<file path="src/rtl/fft_stage_sched.sv">
// Frame-level sequencer for the iterative radix-2 FFT datapath.
// After s_p reports a full frame, the sequencer walks it through every
// butterfly stage pass. It drives the mux select, the twiddle index and the
// result demux. It leaves bubbles so reg1 feedback can settle between
// passes, then hands the finished frame to p_s.
module fft_stage_sched #(
  parameter int N_STAGES = 4,
  parameter int GROUPS   = 4,
  parameter int BF_LAT   = 1,
  parameter int ROT_W    = 3
) (
  input  logic             clk,
  input  logic             rst_n,
  input  logic             s_p_flag_in,
  input  logic             ps_ready,
  output logic             mux_flag,
  output logic [ROT_W-1:0] rotation,
  output logic             demux_flag,
  output logic             p_s_flag,
  output logic             busy,
  output logic             frame_done,
  output logic             overrun
);

  localparam int SW = (N_STAGES > 1) ? $clog2(N_STAGES) : 1;
  localparam int GW = (GROUPS > 1) ? $clog2(GROUPS) : 1;
  localparam int LW = (BF_LAT > 0) ? $clog2(BF_LAT + 1) : 1;

  localparam logic [SW-1:0] STG_LAST = SW'(N_STAGES - 1);
  localparam logic [GW-1:0] GRP_LAST = GW'(GROUPS - 1);
  localparam logic [LW-1:0] GAP_LAST = LW'(BF_LAT);

  localparam logic [2:0] S_IDLE    = 3'd0;
  localparam logic [2:0] S_ISSUE   = 3'd1;
  localparam logic [2:0] S_GAP     = 3'd2;
  localparam logic [2:0] S_DRAIN   = 3'd3;
  localparam logic [2:0] S_HANDOFF = 3'd4;

  logic [2:0]    state, state_nxt;
  logic [SW-1:0] stg, stg_nxt;
  logic [GW-1:0] grp, grp_nxt;
  logic [LW-1:0] gap, gap_nxt;
  logic          ovr_st;
  logic          fire;
  logic          ovr_set;
  logic [31:0]   rot_wide;
  logic [BF_LAT-1:0] dmx_vld_p;

  // The handoff completes only when p_s is ready while we sit in HANDOFF.
  // A new frame that shows up in that same cycle is accepted, not dropped.
  assign fire    = (state == S_HANDOFF) && ps_ready;
  assign ovr_set = s_p_flag_in && (state != S_IDLE) && !fire;

  // Twiddle index: the beat index shifted by the stage number, wrapped to ROT_W bits.
  always_comb begin
    rot_wide = 32'(grp) << stg;
  end

  // Next-state and counter logic for the stage-pass sequence.
  always_comb begin
    state_nxt = state;
    stg_nxt   = stg;
    grp_nxt   = grp;
    gap_nxt   = gap;
    case (state)
      S_IDLE: begin
        if (s_p_flag_in) begin
          state_nxt = S_ISSUE;
          stg_nxt   = '0;
          grp_nxt   = '0;
        end
      end
      S_ISSUE: begin
        if (grp == GRP_LAST) begin
          grp_nxt = '0;
          if (stg != STG_LAST) begin
            state_nxt = S_GAP;
            stg_nxt   = stg + SW'(1);
          end else begin
            state_nxt = S_DRAIN;
            stg_nxt   = '0;
          end
        end else begin
          grp_nxt = grp + GW'(1);
        end
      end
      S_GAP: begin
        if (gap == GAP_LAST) begin
          gap_nxt   = '0;
          state_nxt = S_ISSUE;
        end else begin
          gap_nxt = gap + LW'(1);
        end
      end
      S_DRAIN: begin
        if (gap == GAP_LAST) begin
          gap_nxt   = '0;
          state_nxt = S_HANDOFF;
        end else begin
          gap_nxt = gap + LW'(1);
        end
      end
      S_HANDOFF: begin
        if (ps_ready) begin
          if (s_p_flag_in) begin
            state_nxt = S_ISSUE;
            stg_nxt   = '0;
            grp_nxt   = '0;
          end else begin
            state_nxt = S_IDLE;
          end
        end
      end
      default: begin
        state_nxt = S_IDLE;
        stg_nxt   = '0;
        grp_nxt   = '0;
        gap_nxt   = '0;
      end
    endcase
  end

  // FSM state, counters and the sticky overrun record.
  always_ff @(posedge clk or negedge rst_n) begin
    if (!rst_n) begin
      state  <= S_IDLE;
      stg    <= '0;
      grp    <= '0;
      gap    <= '0;
      ovr_st <= 1'b0;
    end else begin
      state <= state_nxt;
      stg   <= stg_nxt;
      grp   <= grp_nxt;
      gap   <= gap_nxt;
      if (ovr_set) begin
        ovr_st <= 1'b1;
      end
    end
  end

  // Registered outputs decoded from the current state. The last-stage issue
  // flag runs down a BF_LAT-deep line so demux_flag lines up with clac_out.
  always_ff @(posedge clk or negedge rst_n) begin
    if (!rst_n) begin
      mux_flag   <= 1'b0;
      rotation   <= '0;
      demux_flag <= 1'b0;
      p_s_flag   <= 1'b0;
      frame_done <= 1'b0;
      busy       <= 1'b0;
      overrun    <= 1'b0;
      dmx_vld_p  <= '0;
    end else begin
      mux_flag     <= ((state == S_ISSUE) && (stg != '0)) || (state == S_GAP);
      rotation     <= (state == S_ISSUE) ? rot_wide[ROT_W-1:0] : '0;
      p_s_flag     <= fire;
      frame_done   <= fire;
      busy         <= (state != S_IDLE);
      overrun      <= ovr_st;
      dmx_vld_p[0] <= (state == S_ISSUE) && (stg == STG_LAST);
      for (int i = 1; i < BF_LAT; i++) begin
        dmx_vld_p[i] <= dmx_vld_p[i-1];
      end
      demux_flag   <= dmx_vld_p[BF_LAT-1];
    end
  end

endmodule

</file>
<file path="config.mk">
export PLATFORM = ihp-sg13g2
export DESIGN_NAME = fft_stage_sched
export DESIGN_NICKNAME = d
export VERILOG_FILES = /design/src/rtl/fft_stage_sched.sv
export SDC_FILE = /design/constraint.sdc
export NUM_CORES = 1
export LEC_CHECK = 0
export BUFFER_PORTS_ARGS = -buffer_cell sg13g2_buf_2
export CAP_MARGIN = 20
export CORE_AREA = 22 22 85 88
export CTS_CLUSTER_SIZE = 8
export DETAILED_ROUTE_END_ITERATION = 8
export DIE_AREA = 0 0 107 110
export PLACE_DENSITY_LB_ADDON = 0.3
export SYNTH_ARGS = -nofsm -noshare
export SYNTH_HDL_FRONTEND = slang
export SYNTH_SLANG_ARGS = --single-unit
</file>
<file path="constraint.sdc">
create_clock -name clk -period 0.81 [get_ports clk]
set_input_delay 0.081 -clock clk [delete_from_list [all_inputs] [get_ports clk]]
set_output_delay 0.081 -clock clk [all_outputs]
set_load 0.1 [all_outputs]
</file>
<file path="ihp-sg13g2_excerpts/config.mk">
# Excerpt of ihp-sg13g2/config.mk
# The design's config.mk overrides what is set with ?=.
export DONT_USE_CELLS += \
sg13g2_lgcp_1 \
sg13g2_sighold \
sg13g2_slgcp_1 \
sg13g2_dfrbp_2
export IO_PLACER_V ?= Metal2
export IO_PLACER_H ?= Metal3
export CORE_MARGIN ?= 17.5
export PLACE_DENSITY ?= 0.65
export MIN_ROUTING_LAYER    ?= Metal2
export MAX_ROUTING_LAYER    ?= Metal5
</file>
<file path="ihp-sg13g2_excerpts/tech.lef">
# Excerpt of ihp-sg13g2/lef/sg13g2_tech.lef
LAYER Metal2
  TYPE ROUTING ;
  DIRECTION VERTICAL ;
  PITCH 0.48 ;
  WIDTH 0.20 ;
END Metal2
LAYER Metal3
  TYPE ROUTING ;
  DIRECTION HORIZONTAL ;
  PITCH 0.42 ;
  WIDTH 0.20 ;
END Metal3
LAYER Metal4
  TYPE ROUTING ;
  DIRECTION VERTICAL ;
  PITCH 0.48 ;
  WIDTH 0.20 ;
END Metal4
LAYER Metal5
  TYPE ROUTING ;
  DIRECTION HORIZONTAL ;
  PITCH 0.42 ;
  WIDTH 0.20 ;
END Metal5
# Excerpt of ihp-sg13g2/lef/sg13g2_stdcell.lef
SITE CoreSite
  CLASS CORE ;
  SIZE 0.48 BY 3.78 ;
END CoreSite
</file>
<file path="ihp-sg13g2_excerpts/setRC.tcl">
# Excerpt of ihp-sg13g2/setRC.tcl
# Resistance in kohm and capacitance in pF, per um of wire. Final timing uses extracted values instead.
set_layer_rc -layer Metal2 -resistance 2.53519E-03 -capacitance 1.69121E-04
set_layer_rc -layer Metal3 -resistance 1.54329E-03 -capacitance 1.82832E-04
set_layer_rc -layer Metal4 -resistance 6.31424E-04 -capacitance 1.66454E-04
set_layer_rc -layer Metal5 -resistance 6.84051E-04 -capacitance 8.57431E-05
set_wire_rc -signal -resistance 2.07259E-03 -capacitance 1.73072E-04
set_wire_rc -clock -resistance 2.48603E-03 -capacitance 1.44812E-04
</file>
<file path="ihp-sg13g2_excerpts/cells.lib">
/* Excerpt of the cell library that the flow read, with its values unchanged. It holds, for a
   selection of cell families, the type with the most instances after synthesis of run 1. It also
   covers part of the worst setup path after synthesis of run 1. Some of that path's arcs have their
   delay table, with only the index points near the path's slews and loads. The other tables are
   samples, cut to their first index points. Other cells, attributes and tables are omitted. */
/* ihp-sg13g2/lib/sg13g2_stdcell_typ_1p20V_25C.lib */
library (sg13g2_stdcell_typ_1p20V_25C) {
  delay_model : table_lookup;
  capacitive_load_unit (1,pf);
  leakage_power_unit : "1pW";
  time_unit : "1ns";
  voltage_unit : "1V";
  nom_temperature : 25;
  nom_voltage : 1.2;
  operating_conditions (sg13g2_stdcell_typ_1p20V_25C) {
    process : 1;
    temperature : 25;
    voltage : 1.2;
  }
  power_lut_template (POWER_7x7ds1) {
    variable_1 : input_transition_time;
    variable_2 : total_output_net_capacitance;
  }
  lu_table_template (TIMING_DELAY_7x7ds1) {
    variable_1 : input_net_transition;
    variable_2 : total_output_net_capacitance;
  }
  power_lut_template (passive_POWER_7x1ds1) {
    variable_1 : input_transition_time;
  }
  cell (sg13g2_buf_1) {
    area : 7.2576;
    pin (X) {
      direction : "output";
      function : "A";
      max_capacitance : 0.3;
      timing () {
        related_pin : "A";
        timing_sense : positive_unate;
        timing_type : combinational;
        cell_rise (TIMING_DELAY_7x7ds1) {
          index_1 ("0.3294, 0.6408, 1.263");
          index_2 ("0.0648, 0.108");
          values ( \
            "0.317797, 0.437829", \
            "0.363637, 0.483223", \
            "0.429152, 0.5489" \
          );
        }
      }
    }
    pin (A) {
      direction : "input";
      capacitance : 0.00226339;
      rise_capacitance : 0.00229273;
      fall_capacitance : 0.00223405;
    }
  }
  cell (sg13g2_dfrbpq_1) {
    area : 48.9888;
    cell_leakage_power : 510.516;
    pin (Q) {
      direction : "output";
      function : "IQ";
      max_capacitance : 0.3;
      timing () {
        related_pin : "CLK";
        timing_sense : non_unate;
        timing_type : rising_edge;
        cell_rise (TIMING_DELAY_7x7ds1) {
          index_1 ("0.0186, 0.0966");
          index_2 ("0.0648, 0.108");
          values ( \
            "0.336742, 0.456284", \
            "0.374646, 0.494267" \
          );
        }
      }
    }
    pin (CLK) {
      direction : "input";
      capacitance : 0.00276968;
      rise_capacitance : 0.00296935;
      fall_capacitance : 0.00253673;
      internal_power () {
        rise_power (passive_POWER_7x1ds1) {
          index_1 ("0.0186, 0.0966");
          values ( \
            "0.0110468, 0.0106605" \
          );
        }
      }
    }
    pin (D) {
      direction : "input";
      capacitance : 0.00141962;
      rise_capacitance : 0.00140953;
      fall_capacitance : 0.00142972;
    }
    pin (RESET_B) {
      direction : "input";
      capacitance : 0.00508666;
      rise_capacitance : 0.00509659;
      fall_capacitance : 0.00507838;
    }
    ff (IQ,IQN) {
      clear : "RESET_B'";
      clocked_on : "CLK";
      next_state : "D";
    }
  }
  cell (sg13g2_nand2b_1) {
    area : 9.072;
    cell_leakage_power : 128.618;
    pin (Y) {
      direction : "output";
      function : "!(!A_N*B)";
      max_capacitance : 0.3;
    }
    pin (A_N) {
      direction : "input";
      capacitance : 0.00224218;
      rise_capacitance : 0.0022721;
      fall_capacitance : 0.00221226;
    }
    pin (B) {
      direction : "input";
      capacitance : 0.00302537;
      rise_capacitance : 0.00314371;
      fall_capacitance : 0.00290704;
    }
  }
  cell (sg13g2_o21ai_1) {
    area : 9.072;
    cell_leakage_power : 126.64;
    pin (Y) {
      direction : "output";
      function : "!((A1+A2)*B1)";
      max_capacitance : 0.3;
      internal_power () {
        related_pin : "B1";
        rise_power (POWER_7x7ds1) {
          index_1 ("0.0186, 0.0966, 0.174");
          index_2 ("0.001, 0.0234");
          values ( \
            "0.00172614, 0.00224959", \
            "0.00156982, 0.00200902", \
            "0.00172095, 0.00186158" \
          );
        }
      }
    }
    pin (A1) {
      direction : "input";
      capacitance : 0.00337155;
      rise_capacitance : 0.00346418;
      fall_capacitance : 0.00327892;
    }
    pin (A2) {
      direction : "input";
      capacitance : 0.0033406;
      rise_capacitance : 0.00352754;
      fall_capacitance : 0.00315366;
    }
    pin (B1) {
      direction : "input";
      capacitance : 0.00320963;
      rise_capacitance : 0.00329962;
      fall_capacitance : 0.00311964;
    }
  }
}
</file>
## Cells and area after synthesis of run 1, for the excerpt's cell types

Instances and area:

| cell type | number | area of all instances (µm²) |
|---|---|---|
| dfrbpq_1 | 18 | 881.8 |
| o21ai_1 | 10 | 90.7 |
| nand2b_1 | 7 | 63.5 |
| buf_1 | 1 | 7.3 |
| other types (21) | 49 | 515.3 |
| total | 85 | 1558.5 |

## Cell delays on the worst setup path before layout of run 1

No wires, ideal clock.

- Kind: reg-to-output
- Launch clock arrival: 0.0000 ns

Arcs:

| cell type | pins | edge in and out | slew at the input (ns) | load (pF) | cell delay (ns) | arrival at the output (ns) |
|---|---|---|---|---|---|---|
| dfrbpq_1 | CLK->Q | rise->rise | 0.0000 | 0.1023 | 0.4314 | 0.4314 |
| buf_1 | A->X | rise->rise | 0.4194 | 0.1000 | 0.4287 | 0.8602 |

- Arrival: 0.8602 ns
- Required time: 0.7290 ns
- Path slack: -0.1312 ns

==> results of run 1 <==
## power by group
part	switching (W)	internal [W]
sequential	0.0000899	0.00149
combinational	0.000804	0.000521
clock	0.000206	0.000130
total	0.00110	0.00214
## metal layers
metal,track usage,up-vias
Metal5,0,-
Metal4,0.00286,0
Metal3,0.0538,23
Metal2,0.0980,318
Metal1,-,391
## synth_stat cells
library cell / number
nand2b_1: 7
or2_2: 1
nand2_1: 5
o21ai_1: 10
mux2_2: 1
a21oi_1: 5
dfrbpq_1: 18
buf_4: 1
nand3_1: 5
a221oi_1: 2
nor2_1: 4
nand3b_1: 1
and3_1: 1
a22oi_1: 1
inv_1: 6
nor3_1: 4
or2_1: 1
buf_1: 1
nor2b_1: 2
nand4_1: 1
mux2_1: 2
xnor2_1: 1
buf_8: 3
nor4_1: 1
and2_1: 1
## cells by family after synthesis
logic type             count (synthesis)  synth area share
AND/OR/NAND/NOR                       34             0.196
AO/OA/AOI/OAI                         18             0.113
flip-flops                            18             0.566
buffers and inverters                 11            0.0803
multiplexers                           3            0.0361
XOR/XNOR                               1           0.00931
## through the flow
stage | hold WS, ns | worst slack (ns) | setup TNS (ns)
after floorplan | 0.177 | 0.00225 | 0
after global placement | 0.190 | -0.0408 | -0.110
after detailed placement | 0.192 | -0.0588 | -0.193
after CTS | 0.0678 | -0.0226 | -0.0226
after global routing | 0.0500 | -0.0736 | -0.368
final | 0.0712 | -0.0457 | -0.0555
## sequential cells by signal, summed over array words and instances, names as in the netlist, 2 cells and up
name	flops
state	3
stg	2
grp	2
rotation	3
## cells in the final DEF (no fill, tap or decap), types with 2 or more instances in the layout
cell / count
a21oi_1: 4
a221oi_1: 2
buf_1: 22
buf_2: 24
dfrbpq_1: 14
dfrbpq_2: 4
inv_1: 7
mux2_1: 2
nand2_1: 4
nand2b_1: 7
nand3_1: 5
nor2_2: 3
nor2b_2: 2
nor3_1: 2
nor3_2: 2
o21ai_1: 10
## worst min path at each step
stage               cells past startpoint                   end  slack, ns           startpoint
floorplan                               0        busy$_DFF_PN0_       0.18                rst_n
global placement                        0  demux_flag$_DFF_PN0_       0.19  dmx_vld_p$_DFF_PN0_
detailed placement                      0  demux_flag$_DFF_PN0_       0.19  dmx_vld_p$_DFF_PN0_
CTS                                     2  frame_done$_DFF_PN0_       0.07             ps_ready
global route                            2  frame_done$_DFF_PN0_       0.05             ps_ready
finish                                  2  frame_done$_DFF_PN0_       0.07             ps_ready
## what timing repair did
action / CTS / global route
setup buffers: 8 / 3
pin swaps: 3 / 5
endpoints found under the hold margin: 0 / 0
resized for setup: 7 / 11
endpoints found under the setup margin: 7 / 15
## critical path, delay by kind of cell, from the launching register on
kind	cells	cell delay, ns
multiplexers	2	0.31
flip-flops	1	0.23
AO/OA/AOI/OAI	1	0.11
AND/OR/NAND/NOR	1	0.10
## final cells by class
class	instances	share of cell area
timing repair buffer	42	0.180
clock buffer	5	0.0235
inverter	6	0.0179
multi-input combinational	56	0.313
sequential	18	0.461
clock inverter	2	0.00564
==> metrics.csv, run 1 <==
metric,value,unit
Cell Rows,17,
routability cong.,0.464,
Remaining DRCs,0,
root buffer selected by CTS,buf_2,
pins over their fanout limit,0,
Finished Layout Cells,129,
vias in the first global route,736,
r2r worst-path depth,4,
vias per inst,5.67,
Final Cycle Share,1.06,
flop2flop setup slack,-0.05,ns
Final Util,0.478,
synth unique cells,25,
max-cap violation count,0,
worst setup path class,reg -> reg,
Max Fanout on Critical Path,7,
die area,11800,µm²
HP Class,in -> reg,
Final Hold Viols,0,
crit end category,flip-flop,
register area share after synthesis,0.566,
Post-Syn Area,1560,µm²
syn_nets,89,
RSZ-0062 raised after global routing,true,
Metal4 wire length,168,µm
n_diodes,0,
Post-DRT Antenna Nets,0,
register area,889,µm²
CP Capture Point,state[0]$_DFFE_PN0P_,
Mapped Avg Cell Area,18.3,µm²
Top Metal Used,Metal4,
Crit-path slowest cell,dfrbpq_2,
DR WL/cell,22.7,µm
# placed instances,112,
Die Y,110,µm
Metal2 Wirelength,1.66,mm
setup violators final,3,
total power,0.00324,W
CTS tree,built,
Initial Utilization,0.386,
first-pass GRT wire length,4.54,mm
largest area contributor in the netlist,dfrbpq_1,
via count,732,
initial DRC count,70,
ordered list of cells on the worst path,nor2b_2 -> mux2_2 -> a22oi_1 -> mux2_1,
core area,4040,µm²
Area contributors post-synth,"dfrbpq_1, o21ai_1, buf_8",
total CTS buffers,5,
reg2reg end,state[0]$_DFFE_PN0P_,
synthesis-to-layout area growth,23.9,%
Final Cell Area,1930,µm²
H-tree Lvls,2,
Mapped Cells,85,
final setup margin,-0.0457,ns
Crit Reg-Reg Startpoint,state[2]$_DFFE_PN0P_,
Max VDD drop,0.00951,V
worst path required time,0.90,ns
Synth top area share,0.566,
First-pass DRT Iterations,4,
initial antenna violation count,0,
worst slew pin tran,0.226,ns
Clock Sink Count,18,
"Reg clk slew, reported paths",0.06,ns
yosys warns,1,
Hold Buf Count CTS,0,
Die W,107,µm
tap cells,0,
WP data arrival,0.94,ns
crit-path max cell delay,0.23,ns
Fillers,258,
Metal3 wire length,1.10,mm
Leakage,138,nW
Pwr per Cell Area,1680,nW/µm²
Clock Skews,0.0124,ns
hpwl dp,1.91,mm
number of port buffers,12,
footprint of the multi-input gates,604,µm²
failing checks,negative setup slack,
Final Max Slew Viols,0,
largest net degree at the start of global routing,9,
crit path launch,state[2]$_DFFE_PN0P_,
nature of the critical path startpoint,flip-flop,
Congestion Overflow GR,0,
Final Critical Period,0.856,ns
placed cell areas,1730,µm²
clock latency on the worst-skew pair,0.19,ns
top-level I/O count,13,
total global-route track usage,0.0374,
Max-slew headroom,0.910,
Max Clk Rate,1170,MHz
routed wire length,2.93,mm
Max clock buf depth,2,
status,"finished, violations left",
nets,133,
"flops & latches, synth",18,
fraction of layout cells with a size suffix above 1,0.326,
No activity file was read; power rests on OpenSTA's default activity.
==> inputs of run 2 (changes only) <==
- clock period: 0.81 -> 0.8 ns (I/O delays scaled with it)
==> metrics.csv, run 2 (same netlist as run 1, synthesis figures left out) <==
metric,value,unit,change
Crit Reg-Reg Startpoint,state[2]$_DFFE_PN0P_,,
Final Critical Period,0.844,ns,-0.0120 ns
flop2flop setup slack,-0.04,ns,about the same
total global-route track usage,0.0366,,-0.000809
"commonest non-fill, non-tap cell in the layout",buf_2,,
most frequent cells in the layout,"buf_2, buf_1, dfrbpq_1, o21ai_1, inv_1",,
vias per inst,5.85,,+3.1%
pre-CTS WS,-0.0774,ns,-0.0186 ns
Fillers,256,,-0.78%
Die Y,110,µm,unchanged
r2r worst-path depth,4,,unchanged
DR WL/cell,22.4,µm,-1.3%
Pwr per Cell Area,1720,nW/µm²,+2.6%
CP bufs+invs,0,,unchanged
failing checks,negative setup slack,,
die area,11800,µm²,unchanged
Max Fanout on Critical Path,6,,-1
reg2reg end,state[0]$_DFFE_PN0P_,,
Clock Skews,0.0116,ns,-0.000806 ns
Crit-path slowest cell,dfrbpq_2,,
WP data arrival,0.92,ns,-0.02 ns
largest net degree at the start of global routing,9,,unchanged
hpwl dp,1.98,mm,+3.9%
routability cong.,0.464,,about the same
worst slew pin tran,0.217,ns,-0.00900 ns
routed wire length,2.71,mm,-7.4%
setup violators final,3,,unchanged
total CTS buffers,5,,unchanged
final setup margin,-0.0438,ns,+0.00196 ns
Max clock buf depth,2,,unchanged
core area,4040,µm²,unchanged
Congestion Overflow GR,0,,unchanged
status,"finished, violations left",,
ordered list of cells on the worst path,nor2b_2 -> mux2_2 -> a22oi_1 -> mux2_1,,
pins over their fanout limit,0,,unchanged
worst path required time,0.88,ns,-0.02 ns
Metal4 wire length,148,µm,-12%
First-pass DRT Iterations,4,,unchanged
Hold Buf Count CTS,0,,unchanged
cell family with most CP delay,multiplexers,,
tap cells,0,,unchanged
number of port buffers,12,,unchanged
total power,0.00320,W,-1.2%
RSZ-0062 raised after global routing,true,,
H-tree Lvls,2,,unchanged
Max Clk Rate,1190,MHz,+1.4%
clock latency on the worst-skew pair,0.19,ns,about the same
Cell Rows,17,,unchanged
Initial Utilization,0.386,,unchanged
Max-slew headroom,0.913,,+0.00359
Metal3 wire length,1.06,mm,-4.1%
n_diodes,0,,unchanged
Clock Sink Count,18,,unchanged
initial DRC count,70,,unchanged
worst setup path class,reg -> reg,,
initial antenna violation count,0,,unchanged
Metal2 Wirelength,1.50,mm,-9.2%
max-cap violation count,0,,unchanged
WHS Path Cells,2,,unchanged
Final Max Slew Viols,0,,unchanged
vias in the first global route,751,,+2.0%
HP Class,in -> reg,,
nets,125,,-6.0%
"Reg clk slew, reported paths",0.06,ns,about the same
root buffer selected by CTS,buf_2,,
Top Registers,"rotation x3, state x3",,
CTS tree,built,,
Die W,107,µm,unchanged
Leakage,142,nW,+3.3%
synthesis-to-layout area growth,19.3,%,
Final Cycle Share,1.05,,-0.00174
min-delay src,ps_ready,,
Post-DRT Antenna Nets,0,,unchanged
Max VDD drop,0.00643,V,-32%
crit-path max cell delay,0.22,ns,about the same
Remaining DRCs,0,,unchanged
first-pass GRT wire length,4.43,mm,-2.4%
top-level I/O count,13,,unchanged
crit end category,flip-flop,,
nature of the critical path startpoint,flip-flop,,
via count,708,,-3.3%
Final Hold Viols,0,,unchanged
hold endpoint,frame_done$_DFF_PN0_,,
fraction of layout cells with a size suffix above 1,0.306,,-0.0198
## run 2: layout make-up
type / count / area [µm²] / area share
clock buffer: 5 / 45.4 / 0.0244
inverter: 6 / 32.7 / 0.0176
sequential: 18 / 889 / 0.478
multi-input combinational: 56 / 606 / 0.326
clock inverter: 2 / 10.9 / 0.00585
timing repair buffer: 34 / 276 / 0.148
## run 2: metrics by stage
step            util  hold slack [ns]  setup TNS, ns  instance area [µm²]  cells
2_1_floorplan      -            0.176              0                 1570     85
3_3_place_gp   0.428            0.188         -0.165                 1730    112
3_5_place_dp   0.428            0.193         -0.295                 1730    112
4_1_cts        0.453           0.0610        -0.0423                 1830    119
5_1_grt        0.460           0.0477         -0.292                 1860    121
6_report       0.460           0.0661        -0.0742                 1860    121
## run 2: how the worst max path moves through the flow
stage	cells past startpoint	start	to	slack (ns)
CTS	4	state[2]$_DFFE_PN0P_	state[0]$_DFFE_PN0P_	-0.04
finish	4	state[2]$_DFFE_PN0P_	state[0]$_DFFE_PN0P_	-0.04
global placement	4	state[1]$_DFFE_PN0P_	grp[1]$_DFFE_PN0P_	-0.04
floorplan	5	grp[0]$_DFFE_PN0P_	state[0]$_DFFE_PN0P_	0.001
detailed placement	4	state[2]$_DFFE_PN0P_	state[0]$_DFFE_PN0P_	-0.08
global route	4	state[2]$_DFFE_PN0P_	state[0]$_DFFE_PN0P_	-0.08
## run 2: per-layer routing
metal | part of all wire | vias up | global-route usage
Metal5 | 0 | - | 0
Metal2 | 0.55 | 306 | 0.0952
Metal1 | - | 376 | -
Metal3 | 0.39 | 26 | 0.0525
Metal4 | 0.055 | 0 | 0.00368
## run 2: worst register-to-register path: cells and delay by family (launching register included)
kind / cells / stage delay [ns]
flip-flops: 1 / 0.22
multiplexers: 2 / 0.32
AO/OA/AOI/OAI: 1 / 0.10
AND/OR/NAND/NOR: 1 / 0.10
## run 2: power breakdown
part / switching [W] / internal (W)
registers: 0.0000949 / 0.00150
clock network: 0.000201 / 0.000132
logic: 0.000793 / 0.000473
total: 0.00109 / 0.00211
## run 2: repair_timing
item / CTS / global route
setup buffers: 0 / 2
endpoints found under the setup margin: 8 / 9
gates resized for setup: 10 / 4
pin swaps: 1 / 0
==> inputs of run 3 (changes only) <==
- clock period: 0.8 -> 1 ns (I/O delays scaled with it)
==> metrics.csv, run 3 (same netlist as run 1, synthesis figures left out) <==
metric,value,unit,change
Final Max Slew Viols,0,,unchanged
die area,11800,µm²,unchanged
crit end category,flip-flop,,
routability cong.,0.466,,+0.37%
Metal2 Wirelength,1.36,mm,-9.5%
CTS tree,built,,
via count,638,,-9.9%
H-tree Lvls,2,,unchanged
initial DRC count,49,,-30%
Top Registers,"rotation x3, state x3",,
most frequent cells in the layout,"buf_2, dfrbpq_1, o21ai_1, inv_1, nand2b_1",,
top-level I/O count,13,,unchanged
flop2flop setup slack,0.09,ns,+0.14 ns
hpwl dp,1.79,mm,-9.9%
total CTS buffers,5,,unchanged
Hold Buf Count CTS,0,,unchanged
setup violators final,0,,-3
Final Hold Viols,0,,unchanged
max-cap violation count,0,,unchanged
first-pass GRT wire length,3.91,mm,-12%
Pint,0.00162,W,-23%
switch share,0.335,,-0.00605
root buffer selected by CTS,buf_2,,
vias in the first global route,651,,-13%
Die Y,110,µm,unchanged
fraction of layout cells with a size suffix above 1,0.206,,-0.100
"Reg clk slew, reported paths",0.06,ns,about the same
core area,4040,µm²,unchanged
nature of the critical path startpoint,flip-flop,,
worst path required time,1.06,ns,+0.18 ns
worst slew pin tran,0.216,ns,-0.00157 ns
Remaining DRCs,0,,unchanged
Die W,107,µm,unchanged
Clock Skews,0.0101,ns,-0.00157 ns
number of port buffers,12,,unchanged
status,"finished, final reports clean",,
clock share of power,0.109,,+0.005
routed wire length,2.45,mm,-9.7%
First-pass DRT Iterations,4,,unchanged
Post-DRT Antenna Nets,0,,unchanged
Max VDD drop,0.00615,V,-4.4%
HP Class,in -> reg,,
initial antenna violation count,0,,unchanged
clock latency on the worst-skew pair,0.19,ns,about the same
Metal4 wire length,54,µm,-64%
Max-slew headroom,0.914,,about the same
RSZ-0062 raised after global routing,false,,
# resized after CTS,0,,-10
Max Fanout on Critical Path,7,,+1
tap cells,0,,unchanged
final setup margin,0.0940,ns,+0.138 ns
synthesis-to-layout area growth,8.96,%,
worst setup path class,reg -> reg,,
Cell Rows,17,,unchanged
DR WL/cell,22.9,µm,+2.1%
vias per inst,5.96,,+1.9%
TNS Setup,0,ns,+0.0742 ns
Final Critical Period,0.906,ns,+0.0622 ns
Metal3 wire length,1.03,mm,-2.6%
Pwr per Cell Area,1430,nW/µm²,-17%
Fillers,247,,-3.5%
Final Util,0.420,,-0.0400
total global-route track usage,0.0326,,-0.00395
Initial Utilization,0.386,,unchanged
WP data arrival,0.97,ns,+0.05 ns
sequential power share,0.540,,+0.040
Post-CTS Setup Bufs,0,,unchanged
Final Cycle Share,0.906,,-0.149
pins over their fanout limit,0,,unchanged
combinational cell fraction of total power,0.351,,-0.045
Congestion Overflow GR,0,,unchanged
largest net degree at the start of global routing,9,,unchanged
pre-CTS WS,0.128,ns,+0.205 ns
Sw Pwr,0.000813,W,-25%
Max Clk Rate,1100,MHz,-6.9%
Clock Sink Count,18,,unchanged
Leakage,154,nW,+8.0%
nets,111,,-11%
Max clock buf depth,2,,unchanged
n_diodes,0,,unchanged
"commonest non-fill, non-tap cell in the layout",buf_2,,
run 3: cell count changes in the layout (fill, tap and decap cells not counted), sizes merged:
| cell | before | now |
|---|---|---|
| buf | 39 | 25 |
run 3: layout make-up:
cell class | count | area, µm² | share of cell area
Clock buffer | 5 | 45.4 | 0.0267
Clock inverter | 2 | 10.9 | 0.00641
Inverter | 6 | 32.7 | 0.0192
Multi-Input combinational cell | 56 | 557 | 0.328
Sequential cell | 18 | 882 | 0.519
Timing Repair Buffer | 20 | 171 | 0.100
run 3: worst max-delay path, stage by stage (launching register included):
cell and delay (ns):
dfrbpq_1 0.26, nand2b_1 0.11, nor2_1 0.17, a221oi_1 0.12, o21ai_1 0.11
run 3: path summary, 6_finish.rpt:
kind / from / endpoint / depth (start not counted)
worst max register to register: state[0]$_DFFE_PN0P_ / stg[1]$_DFFE_PN0P_ / 4
max in group asynchronous: rst_n / demux_flag$_DFF_PN0_ / 2
min in group asynchronous: rst_n / stg[0]$_DFFE_PN0P_ / 1
worst min register to register: dmx_vld_p$_DFF_PN0_ / demux_flag$_DFF_PN0_ / 0
worst max-delay path: state[0]$_DFFE_PN0P_ / stg[1]$_DFFE_PN0P_ / 4
worst min-delay path: ps_ready / frame_done$_DFF_PN0_ / 2
run 3: power groups by stage:
stage	Sequential [W]	Clock [W]	Combinational, W
global placement	0.00132	0	0.000840
CTS	0.00131	0.000277	0.000847
global route	0.00133	0.000308	0.000918
floorplan	0.00151	0	0.000530
finish	0.00131	0.000265	0.000852
detailed placement	0.00133	0	0.000839
run 3: routing by layer:
layer,part of all wire,global-route usage,up-vias
Metal5,0,0,-
Metal4,0.022,0,0
Metal3,0.42,0.0519,13
Metal2,0.56,0.0817,277
Metal1,-,-,348
run 3: per-stage QoR:
stage	instances	total power [W]	hold slack [ns]	instance area, µm²
after detailed placement	100	0.00217	0.187	1640
after floorplan	85	0.00204	0.184	1560
after global routing	107	0.00256	0.0495	1700
after global placement	100	0.00216	0.186	1640
after CTS	107	0.00244	0.0613	1690
final	107	0.00243	0.0690	1700
